File: config.mk
export PLATFORM = ihp-sg13g2
export DESIGN_NAME = piso_shift_tx
export DESIGN_NICKNAME = d
export VERILOG_FILES = /design/src/rtl/piso_shift_tx.sv
export SDC_FILE = /design/constraint.sdc
export NUM_CORES = 1
export LEC_CHECK = 0
export ABC_AREA = 1
export BUFFER_PORTS_ARGS = -buffer_cell sg13g2_buf_1
export CORE_MARGIN = 20
export CORE_UTILIZATION = 28
export DETAILED_ROUTE_END_ITERATION = 16
export PLACE_DENSITY = 0.46
export SLEW_MARGIN = 15
export SYNTH_ARGS = -nofsm -noshare
export SYNTH_HDL_FRONTEND = slang
export SYNTH_SLANG_ARGS = --single-unit
export TNS_END_PERCENT = 50
File: constraint.sdc
create_clock -name clk -period 1.16 [get_ports clk]
set_clock_uncertainty 0.15 [all_clocks]
set_input_delay 0.232 -clock clk [delete_from_list [all_inputs] [get_ports clk]]
set_output_delay 0.232 -clock clk [all_outputs]
set_load 0.01 [all_outputs]
File: src/rtl/piso_shift_tx.sv
// Parallel-in/serial-out transmitter: takes a WIDTH-bit word over valid/ready and
// shifts it out one bit per clock with a registered complementary pair and frame markers.
module piso_shift_tx #(
    parameter int WIDTH     = 8,
    parameter bit LSB_FIRST = 1'b1
) (
    input  logic             clk,
    input  logic             rst,
    input  logic             load_valid,
    output logic             load_ready,
    input  logic [WIDTH-1:0] load_data,
    output logic             sdo,
    output logic             sdo_bar,
    output logic             sdo_valid,
    output logic             frame_start,
    output logic             frame_done,
    output logic             busy
);

    // Handshake: a word is taken on any posedge where load_valid && load_ready.
    // load_ready is high while idle and during the last bit of a frame, so a
    // word offered then is sent back-to-back with no gap cycle.

    localparam int CNT_W = (WIDTH > 2) ? $clog2(WIDTH) : 1;
    localparam logic [CNT_W-1:0] LAST = CNT_W'(WIDTH - 1);

    typedef enum logic {
        IDLE  = 1'b0,
        SHIFT = 1'b1
    } state_t;

    state_t           state, state_n;
    logic [CNT_W-1:0] cnt, cnt_n;
    logic [WIDTH-1:0] sreg, sreg_n;
    logic             sdo_n;
    logic             sdo_valid_n;
    logic             frame_start_n;
    logic             frame_done_n;
    logic             accept;
    logic             last_bit;
    logic             first_bit;

    assign last_bit   = (state == SHIFT) && (cnt == LAST);
    assign load_ready = (state == IDLE) || last_bit;
    assign accept     = load_valid && load_ready;
    assign busy       = (state == SHIFT);
    assign first_bit  = LSB_FIRST ? load_data[0] : load_data[WIDTH-1];

    always_comb begin
        state_n       = state;
        cnt_n         = cnt;
        sreg_n        = sreg;
        sdo_n         = sdo;
        sdo_valid_n   = sdo_valid;
        frame_start_n = frame_start;
        frame_done_n  = frame_done;

        if (accept) begin
            state_n       = SHIFT;
            cnt_n         = '0;
            sreg_n        = load_data;
            sdo_n         = first_bit;
            sdo_valid_n   = 1'b1;
            frame_start_n = 1'b1;
            frame_done_n  = 1'b0;
        end else begin
            case (state)
                SHIFT: begin
                    if (!last_bit) begin
                        // The bit on sdo has already left sreg's edge position; the
                        // next one sits one place further in, then the register moves up.
                        cnt_n         = cnt + CNT_W'(1);
                        frame_start_n = 1'b0;
                        frame_done_n  = ((cnt + CNT_W'(1)) == LAST);
                        if (LSB_FIRST) begin
                            sdo_n  = sreg[1];
                            sreg_n = sreg >> 1;
                        end else begin
                            sdo_n  = sreg[WIDTH-2];
                            sreg_n = sreg << 1;
                        end
                    end else begin
                        state_n       = IDLE;
                        sdo_n         = 1'b0;
                        sdo_valid_n   = 1'b0;
                        frame_start_n = 1'b0;
                        frame_done_n  = 1'b0;
                    end
                end
                default: begin
                    state_n = IDLE;
                end
            endcase
        end
    end

    always_ff @(posedge clk) begin
        if (rst) begin
            state <= IDLE;
        end else begin
            state <= state_n;
        end
    end

    // sdo_bar is taken from the same next value as sdo so the pair never disagrees.
    always_ff @(posedge clk) begin
        if (rst) begin
            cnt         <= '0;
            sreg        <= '0;
            sdo         <= 1'b0;
            sdo_bar     <= 1'b1;
            sdo_valid   <= 1'b0;
            frame_start <= 1'b0;
            frame_done  <= 1'b0;
        end else begin
            cnt         <= cnt_n;
            sreg        <= sreg_n;
            sdo         <= sdo_n;
            sdo_bar     <= ~sdo_n;
            sdo_valid   <= sdo_valid_n;
            frame_start <= frame_start_n;
            frame_done  <= frame_done_n;
        end
    end

endmodule
==> out/metrics.yaml, run 1 <==
run_status:
  outcome: "finished, final reports clean"
route:
  first_pass_iters: 3
  drc: 0
  via_per_inst: 4.75
  routedWlPerCell_um: 18.7
  drtIter0Drc: 28
  metal4WireLength_um: 9
  route.metal3.wl_um: 1070
  wl_metal2_um: 1510
  vias: 660
  drt_wl_total_um: 2590
  ant_nets: 0
pwr:
  power.share.switching_pct: 16.8
  ir_worst_vdd_v: 0.00366
  intPower_uw: 980
  seqPwrFrac_pct: 66.5
  p_comb_share_pct: 9.0
  leakagePower_nw: 193
  clockPowerShare_pct: 24.5
  p_per_area_nw_per_um2: 641
  p_sw_uw: 198
floorplan:
  initial_utilization_pct: 29.8
  die_height_um: 112
  die-area_um2: 12500
  die_x_um: 112
  nWellTaps: 0
  fp-row-count: 18
  io_pins: 18
  core_area_um2: 4870
clock_tree:
  cts_hold_buf: 0
  root_buffer: "buf_4"
  cts.sinks: 16
  h-tree-depth: 2
  clk_latency_ns: 0.19
  clk_path_buf_depth: 2
  clkTransAtPathRegs_ns: 0.04
  cts_tree: "done"
  cts_made_buffers: 5
layout:
  ff_latch_area_um2: 787
  nets: 152
  drive_gt1_share_pct: 11.5
  fillers: 328
  area_growth_pct: 26.9
  mostFrequentLayoutCells: "buf_1, nand3_1, nand2_1"
  diodes: 0
  multiInputGateArea_um2: 559
  final_util_pct: 37.8
  layout_commonest_cell: "buf_1"
  fin_area_um2: 1840
grt:
  overflow: 0
  busiest_layer: "Metal2"
  use_metal3_pct: 4.81
  grtUsagemetal2_pct: 8.36
  grt_first_pass_wirelength_um: 4010
  antenna_found_initial: 0
  grt_usage_pct: 3.17
  grt_max_degree: 9
  grt_pass1_vias: 675
  grt.metal4_usage_pct: 0
critical_path:
  cp.arrival_ns: 0.72
  critPathCaptureType: "output pin"
  crit_type: "flip-flop to output pin"
  path_max_fanout: 5
  cp-start-kind: "flip-flop"
  reg2reg_depth: 8
  cp.required_ns: 0.78
synth:
  synth_seq_cells: 16
  yosys_warnings: 1
  synth_compound_area_share_pct: 4.39
  yosys.area_share.simple_pct: 33.2
  synth-xor-area-share_pct: 1.00
  synth.distinct_cells: 16
  synth_area_per_cell_um2: 15.7
  synth_comb_area_leader: "simple AND/OR/NAND/NOR gates"
  synthCells: 92
  synthMuxAreaShare_pct: 0
  syn_area_um2: 1450
  synth.yosys.seq_area_share_pct: 54.1
timing:
  fin_setup_tns_ns: 0
  max_slew_margin_pct: 93.8
  hold_viol: 0
  period_needed_ns: 1.10
  worst_pin_slew_ns: 0.155
  drv_fanout: 0
  fmax_ghz: 0.908
  min_period_over_period_pct: 94.9
  setup-violations-final: 0
  drv_slew: 0
  grt_setup_unrepaired: "true"
job:
  drv_cap: 0
placement:
  gp_congestion: 0.491
  dp_hpwl_um: 1970
  dpl-instance-area_um2: 1690
  port_buffers: 17
hold_path:
  hold_path.class: "input pin to flip-flop"
  hold_depth: 3
## cell families after synthesis
group / Yosys count
and+or+nand+nor: 57
other: 1
AOI/OAI and AO/OA: 7
buffers and inverters: 10
xor gates and xnor gates: 1
DFF: 16
## synth_stat cells, drive strengths merged
cell type / number / area, um^2
a21oi: 5 / 45.4
buf: 2 / 47.2
dfrbpq: 16 / 784
inv: 8 / 50.8
nand2: 19 / 145
nand3: 17 / 154
nor2: 7 / 54.4
nor2b: 13 / 118
nor3: 1 / 9.07
o21ai: 2 / 18.1
tiehi: 1 / 7.26
xor2: 1 / 14.5
## layer usage
metal	vias to the layer above	share of wire, %
Metal5	-	0
Metal4	0	0.35
Metal3	2	41
Metal2	270	58
Metal1	388	-
## what timing repair did
action                     CTS  global route
setup endpoints to repair    1            14
setup buffers                1             3
gates resized for setup      3             6
pin swaps                    1             1
## registers in the layout (all words and copies together) (netlist names)
name         count
sdo              1
cnt              3
sdo_bar          1
sdo_valid        1
sreg             7
busy             1
frame_start      1
frame_done       1
## through the flow
step	setup slack (ns)	power, mW	hold WS [ns]	std cells
after floorplan	0.179	0.856	0.121	107
after global placement	0.114	0.886	0.145	130
after detailed placement	0.103	0.886	0.148	130
after CTS	0.00751	1.18	0.0854	136
after global routing	-0.0101	1.23	0.0910	139
final	0.0588	1.18	0.0917	139
## critical path, cell delays in order, from the launching register on
cell,delay (ns)
dfrbpq_2,0.20
nand3_1,0.11
nand2_2,0.08
buf_8,0.09
buf_8,0.07
## final timing paths
| kind | startpoint | to | slack (ns) |
|---|---|---|---|
| setup / recovery | cnt[2]$_SDFFE_PP0P_ | load_ready | 0.06 |
| hold / removal | load_data[7] | sreg[7]$_SDFFE_PP0P_ | 0.09 |
| setup reg to reg | cnt[2]$_SDFFE_PP0P_ | sreg[5]$_SDFFE_PP0P_ | 0.09 |
| hold reg to reg | frame_done$_SDFFE_PP0P_ | frame_done$_SDFFE_PP0P_ | 0.15 |
## final cells by class
class / count / area share (%)
Timing Repair Buffer: 29 / 13.7
Tie cell: 16 / 6.32
Sequential cell: 16 / 42.8
Multi-Input combinational cell: 65 / 30.4
Inverter: 8 / 2.76
Clock buffer: 5 / 3.95
## power groups by stage
stage	registers (mW)	logic (mW)	clock network [mW]
final	0.784	0.106	0.288
after global routing	0.786	0.119	0.324
after CTS	0.783	0.0977	0.298
after detailed placement	0.791	0.0943	0
after global placement	0.792	0.0941	0
after floorplan	0.793	0.0631	0
Power figures use the tool's default switching activity.
==> run 2, diff against run 1 <==
--- a/config.mk
+++ b/config.mk
@@ -6,5 +6,4 @@
 export NUM_CORES = 1
 export LEC_CHECK = 0
-export ABC_AREA = 1
 export BUFFER_PORTS_ARGS = -buffer_cell sg13g2_buf_1
 export CORE_MARGIN = 20
@@ -12,4 +11,5 @@
 export DETAILED_ROUTE_END_ITERATION = 16
 export PLACE_DENSITY = 0.46
+export RECOVER_POWER = 50
 export SLEW_MARGIN = 15
 export SYNTH_ARGS = -nofsm -noshare
==> constraint.sdc (replaced) <==
create_clock -name clk -period 1.16 [get_ports clk]
set_clock_uncertainty 0.15 [all_clocks]
set_input_delay 0.116 -clock clk [delete_from_list [all_inputs] [get_ports clk]]
set_output_delay 0.116 -clock clk [all_outputs]
set_load 0.01 [all_outputs]
==> run 2 against run 1 <==
Sequential cell count unchanged. Register-to-register slack about the same. Final cell count is 5.0% higher. Synthesized cell count is 3.3% higher. Critical path type is now flip-flop to flip-flop. Largest power group unchanged. Highest routed layer unchanged.
==> out/metrics.yaml, run 2 <==
run_status:
  outcome: "finished, final reports clean"
synth:
  synth.yosys.seq_area_share_pct: 48.4  # -5.7 points
  syn_area_um2: 1620  # +12%
  synth.most_common_cell: "dfrbpq_1"
  ys_top_cells_by_area: "dfrbpq_1, nand2b_1, a221oi_1"
  synth_commonest_cells: "dfrbpq_1, nand2b_1, nand2_1"
  yosys_warnings: 1  # unchanged
  synth_seq_cells: 16  # unchanged
  synth.distinct_cells: 24  # +8
  synth_ff_type: "dfrbpq_1"
  synthCells: 95  # +3.3%
  synth_top_area_share_pct: 48.4  # -5.7 points
  synth_area_leader_cell: "dfrbpq_1"
  synth_area_per_cell_um2: 17.0  # +8.2%
route:
  ant_nets: 0  # unchanged
  drc: 0  # unchanged
  via_per_inst: 5.65  # +19%
  wl_metal2_um: 1620  # +7.0%
  drtIter0Drc: 67  # +140%
  routedWlPerCell_um: 21.1  # +13%
  first_pass_iters: 4  # +1
  metal4WireLength_um: 60  # +570%
  drt_wl_total_um: 3080  # +19%
  route.metal3.wl_um: 1410  # +31%
  vias: 825  # +25%
floorplan:
  die_x_um: 116  # +3.7%
  io_pins: 18  # unchanged
  nWellTaps: 0  # unchanged
  initial_utilization_pct: 29.7  # -0.040 points
  fp-row-count: 19  # +1
  core_area_um2: 5450  # +12%
  die_height_um: 116  # +3.7%
  die-area_um2: 13500  # +7.5%
pwr:
  p_per_area_nw_per_um2: 595  # -7.2%
  clockPowerShare_pct: 24.3  # -0.2 points
  ir_worst_vdd_v: 0.00357  # -2.5%
  p_total_mw: 1.18  # +0.14%
  seqPwrFrac_pct: 66.7  # +0.2 points
  leakagePower_nw: 223  # +15%
  p_sw_uw: 197  # -0.54%
  p_comb_share_pct: 9.0  # about the same
  intPower_uw: 983  # +0.28%
  power.share.switching_pct: 16.7  # -0.11 points
timing:
  setup-violations-final: 0  # unchanged
  hold_viol: 0  # unchanged
  period_needed_ns: 1.08  # -0.0195 ns
  min_period_over_period_pct: 93.3  # -1.7 points
  max_slew_margin_pct: 94.0  # +0.15 points
  grt_setup_unrepaired: "false"
  drv_fanout: 0  # unchanged
  fin_setup_tns_ns: 0  # unchanged
  drv_slew: 0  # unchanged
  worst_pin_slew_ns: 0.152  # -0.00380 ns
  fmax_ghz: 0.924  # +1.8%
critical_path:
  critPathSlowestCell: "dfrbpq_1"
  critPathCaptureType: "flip-flop"
  path_max_fanout: 4  # -1
  cp.arrival_ns: 1.00  # +0.28 ns
  cp.required_ns: 1.08  # +0.30 ns
  crit_type: "flip-flop to flip-flop"
  path_cells: "nand3_1 > buf_4 > buf_1 > a221oi_1 > nand2b_1"
  reg2reg_depth: 5  # -3
  cp-start-kind: "flip-flop"
  slowest_delay_ns: 0.18  # -0.02 ns
layout:
  mostFrequentLayoutCells: "buf_1, dfrbpq_1, tiehi"
  largest_reg_flops: 7  # unchanged
  largestRegisters: "sreg: 7 flops, cnt: 3 flops"
  nets: 159  # +4.6%
  layout_commonest_cell: "buf_1"
  area_growth_pct: 22.5
  drive_gt1_share_pct: 8.22  # -3.3 points
  diodes: 0  # unchanged
  final_util_pct: 36.4  # -1.4 points
  largest_register: "sreg"
job:
  drv_cap: 0  # unchanged
grt:
  grt_pass1_vias: 849  # +26%
  overflow: 0  # unchanged
  grt_first_pass_wirelength_um: 4880  # +22%
  grt_max_degree: 9  # unchanged
  antenna_found_initial: 0  # unchanged
  grt_usage_pct: 3.37  # +0.20 points
hold_path:
  hold_path.class: "input pin to flip-flop"
  hold_depth: 2  # -1
clock_tree:
  cts_hold_buf: 0  # unchanged
  clk_path_buf_depth: 2  # unchanged
  clk_latency_ns: 0.18  # about the same
  root_buffer: "buf_4"
  cts_tree: "done"
  cts_made_buffers: 5  # unchanged
  clkTransAtPathRegs_ns: 0.04  # about the same
  h-tree-depth: 2  # unchanged
  cts.sinks: 16  # unchanged
placement:
  dp_hpwl_um: 2420  # +23%
  port_buffers: 17  # unchanged
  gp_congestion: 0.517  # +5.4%
==> run 2: layer usage <==
layer | track usage [%] | vias to the layer above | share of wire (%)
Metal1 | - | 437 | -
Metal4 | 0 | 0 | 1.9
Metal3 | 5.65 | 14 | 46
Metal2 | 8.13 | 374 | 52
Metal5 | 0 | - | 0
==> run 2: worst paths after layout <==
kind | slack [ns] | start | endpoint
setup / recovery | 0.08 | cnt[0]$_SDFFE_PP0P_ | sreg[6]$_SDFFE_PP0P_
hold / removal | 0.01 | rst | sdo$_SDFF_PP0_
setup reg to reg | 0.08 | cnt[0]$_SDFFE_PP0P_ | sreg[6]$_SDFFE_PP0P_
hold reg to reg | 0.15 | sreg[5]$_SDFFE_PP0P_ | sreg[4]$_SDFFE_PP0P_
==> run 2: power by group through the flow <==
stage | clock network, mW | registers [mW] | logic (mW)
final | 0.287 | 0.787 | 0.106
after global routing | 0.320 | 0.789 | 0.119
after CTS | 0.298 | 0.787 | 0.106
after detailed placement | 0 | 0.795 | 0.105
after global placement | 0 | 0.795 | 0.106
after floorplan | 0 | 0.796 | 0.0646
==> run 2: worst max-delay path, delay by kind of cell, from the launching register on <==
kind | cells | cell delay [ns]
compound gates | 1 | 0.15
buf+inv | 2 | 0.23
flops | 1 | 0.18
simple gates | 2 | 0.25
==> run 2: stage by stage <==
| stage | hold slack [ns] | setup WS [ns] | area, um^2 | std cells |
|---|---|---|---|---|
| finish | 0.0115 | 0.0783 | 1980 | 146 |
| global route | 0.0208 | 0.00718 | 1980 | 146 |
| CTS | 0.00825 | 0.000698 | 1960 | 144 |
| detailed placement | 0.141 | 0.104 | 1890 | 139 |
| global placement | 0.141 | 0.114 | 1890 | 139 |
| floorplan | 0.0901 | 0.204 | 1730 | 110 |
==> run 2: cell type report <==
cell class | instances | area, um^2
fill | 362 | 3460
sequential | 16 | 784
multi-input combinational | 68 | 688
timing repair buffer | 38 | 305
tie | 16 | 116
clock buffer | 5 | 72.6
inverter | 3 | 18.1
==> run 2: what timing repair did <==
item	in CTS	in global routing
resized for setup	0	3
setup buffers	0	2
endpoints found under the setup margin	0	1
hold endpoints to repair	0	0
==> run 2: cells by family (layout without fill, tap and decap cells) <==
| logic type | count (synthesis) | after routing | synth area share (%) |
|---|---|---|---|
| compound gates | 18 | 18 | 12.7 |
| flops | 16 | 16 | 48.4 |
| simple gates | 48 | 48 | 27.4 |
| mux | 2 | 2 | 2.24 |
| buf+inv | 10 | 46 | 8.86 |
| other cells | 1 | 16 | 0.448 |
==> run 3, diff against run 2 <==
==> constraint.sdc (replaced) <==
create_clock -name clk -period 1.16 [get_ports clk]
set_clock_uncertainty 0.15 [all_clocks]
set_input_delay 0.29 -clock clk [delete_from_list [all_inputs] [get_ports clk]]
set_output_delay 0.29 -clock clk [all_outputs]
set_load 0.01 [all_outputs]
==> run 3 against run 2 <==
Global-route usage unchanged. Final area increased by 0.18%. Count of clock-buffer cells in the layout unchanged. Final cell count decreased by 2.7%. Power increased by 0.41%. Largest power group unchanged. Highest routed layer unchanged.
==> out/metrics.yaml, run 3 (synthesis results as in run 2) <==
placement:
  dp_hpwl_um: 2390  # -1.4%
  gp_congestion: 0.515  # -0.48%
  port_buffers: 17  # unchanged
  placed_cells: 134  # -3.6%
critical_path:
  cp_num_buf_inv: 1  # -1
  critPathCaptureType: "output pin"
  cp-start-kind: "flip-flop"
  critPathTopFamily: "simple AND/OR/NAND/NOR gates"
  critPathSlowestCell: "dfrbpq_1"
  path_max_fanout: 3  # -1
  slowest_delay_ns: 0.19  # about the same
  crit_type: "flip-flop to output pin"
  cp.required_ns: 0.72  # -0.36 ns
  path_cells: "nand3_1 > nand2_2 > buf_8"
  cp.arrival_ns: 0.68  # -0.32 ns
pwr:
  power.share.switching_pct: 16.7  # about the same
  seqPwrFrac_pct: 66.4  # -0.3 points
  p_per_area_nw_per_um2: 596  # +0.23%
  leakagePower_nw: 220  # -1.4%
  p_total_mw: 1.18  # +0.41%
  ir_worst_vdd_v: 0.00383  # +7.2%
  p_sw_uw: 197  # +0.47%
  p_comb_share_pct: 9.4  # +0.4 points
  clockPowerShare_pct: 24.2  # about the same
  intPower_uw: 987  # +0.40%
timing:
  hold_viol: 0  # unchanged
  hold_ws_ns: 0.151  # +0.140 ns
  fmax_ghz: 0.890  # -3.8%
  fin_setup_tns_ns: 0  # unchanged
  drv_fanout: 0  # unchanged
  drv_slew: 0  # unchanged
  setup-violations-final: 0  # unchanged
  min_period_over_period_pct: 96.9  # +3.6 points
  worst_pin_slew_ns: 0.172  # +0.0205 ns
  max_slew_margin_pct: 93.1  # -0.82 points
  period_needed_ns: 1.12  # +0.0422 ns
  grt_setup_unrepaired: "true"
grt:
  grt_first_pass_wirelength_um: 4980  # +2.1%
  overflow: 0  # unchanged
  antenna_found_initial: 0  # unchanged
  grt_max_degree: 9  # unchanged
  grt_pass1_vias: 817  # -3.8%
  grt_usage_pct: 3.37  # unchanged
layout:
  area_growth_pct: 22.8
  mostFrequentLayoutCells: "buf_1, dfrbpq_1, tiehi"
  drive_gt1_share_pct: 11.3  # +3.0 points
  nets: 155  # -2.5%
  layout_commonest_cell: "buf_1"
  fillers: 374  # +3.3%
  fin_cells: 142  # -2.7%
  largest_register: "sreg"
  ff_latch_area_um2: 784  # unchanged
  multiInputGateArea_um2: 695  # +1.1%
  largestRegisters: "sreg: 7 flops, cnt: 3 flops"
  diodes: 0  # unchanged
  largest_reg_flops: 7  # unchanged
route:
  ant_nets: 0  # unchanged
  drtIter0Drc: 46  # -31%
  via_per_inst: 5.49  # -2.8%
  first_pass_iters: 4  # unchanged
  drc: 0  # unchanged
  routedWlPerCell_um: 22.2  # +5.0%
  vias: 780  # -5.5%
  drt_wl_total_um: 3150  # +2.1%
job:
  drv_cap: 0  # unchanged
run_status:
  outcome: "finished, final reports clean"
floorplan:
  io_pins: 18  # unchanged
  initial_utilization_pct: 29.7  # unchanged
  core_area_um2: 5450  # unchanged
  nWellTaps: 0  # unchanged
  die_x_um: 116  # unchanged
  die-area_um2: 13500  # unchanged
  die_height_um: 116  # unchanged
  fp-row-count: 19  # unchanged
clock_tree:
  clk_latency_ns: 0.18  # about the same
  h-tree-depth: 2  # unchanged
  cts_hold_buf: 0  # unchanged
  cts.sinks: 16  # unchanged
  root_buffer: "buf_4"
  cts_made_buffers: 5  # unchanged
  cts_tree: "done"
  clk_path_buf_depth: 2  # unchanged
  clkTransAtPathRegs_ns: 0.04  # about the same
hold_path:
  hold_path.class: "flip-flop to flip-flop"
==> run 3: cell types whose count changed in the layout (fill, tap and decap cells not counted), sizes merged <==
cell  delta
buf      -4
==> run 3: tightest hold or removal path, cell delays in order (launching register included) <==
cell and delay, ns:
dfrbpq_1 0.18, nand4_1 0.04, nand2b_1 0.05
==> run 3: final cells by class <==
cell class                 instances  share of cell area (%)
timing repair buffer              34                    15.2
sequential                        16                    39.5
tie                               16                    5.84
clock buffer                       5                    3.65
multi-input combinational         68                    35.0
inverter                           3                   0.913
==> run 3: path summary, 6_finish.rpt <==
check / to / depth (start not counted) / slack, ns / start
hold / removal: sreg[4]$_SDFFE_PP0P_ / 2 / 0.15 / sreg[5]$_SDFFE_PP0P_
setup / recovery: load_ready / 3 / 0.04 / cnt[0]$_SDFFE_PP0P_
setup reg to reg: sreg[6]$_SDFFE_PP0P_ / 5 / 0.08 / cnt[0]$_SDFFE_PP0P_
hold reg to reg: sreg[4]$_SDFFE_PP0P_ / 2 / 0.15 / sreg[5]$_SDFFE_PP0P_
==> run 3: timing repair <==
item                       CTS  global route
setup endpoints to repair    1             7
resized for setup            1             7
pin swaps                    1             3
setup buffers                1             2
==> run 3: stage by stage <==
stage,util [%],instance area (um^2),setup slack [ns]
floorplan,-,1730,0.204
global placement,34.0,1850,0.0419
detailed placement,34.0,1850,0.0183
CTS,35.5,1930,0.00597
global route,36.5,1990,-0.0243
finish,36.5,1990,0.0361
==> run 3: power groups by stage <==
stage,logic (mW),clock network [mW],registers [mW]
6_report,0.111,0.287,0.787
5_1_grt,0.123,0.330,0.788
4_1_cts,0.103,0.303,0.787
3_5_place_dp,0.102,0,0.795
3_3_place_gp,0.102,0,0.795
2_1_floorplan,0.0646,0,0.796
==> run 3: per-layer routing <==
metal	share of wire, %	global-route usage [%]	routed length (um)
Metal5	0	0	0
Metal4	1.5	0	46
Metal3	46	5.70	1440
Metal2	53	8.06	1660
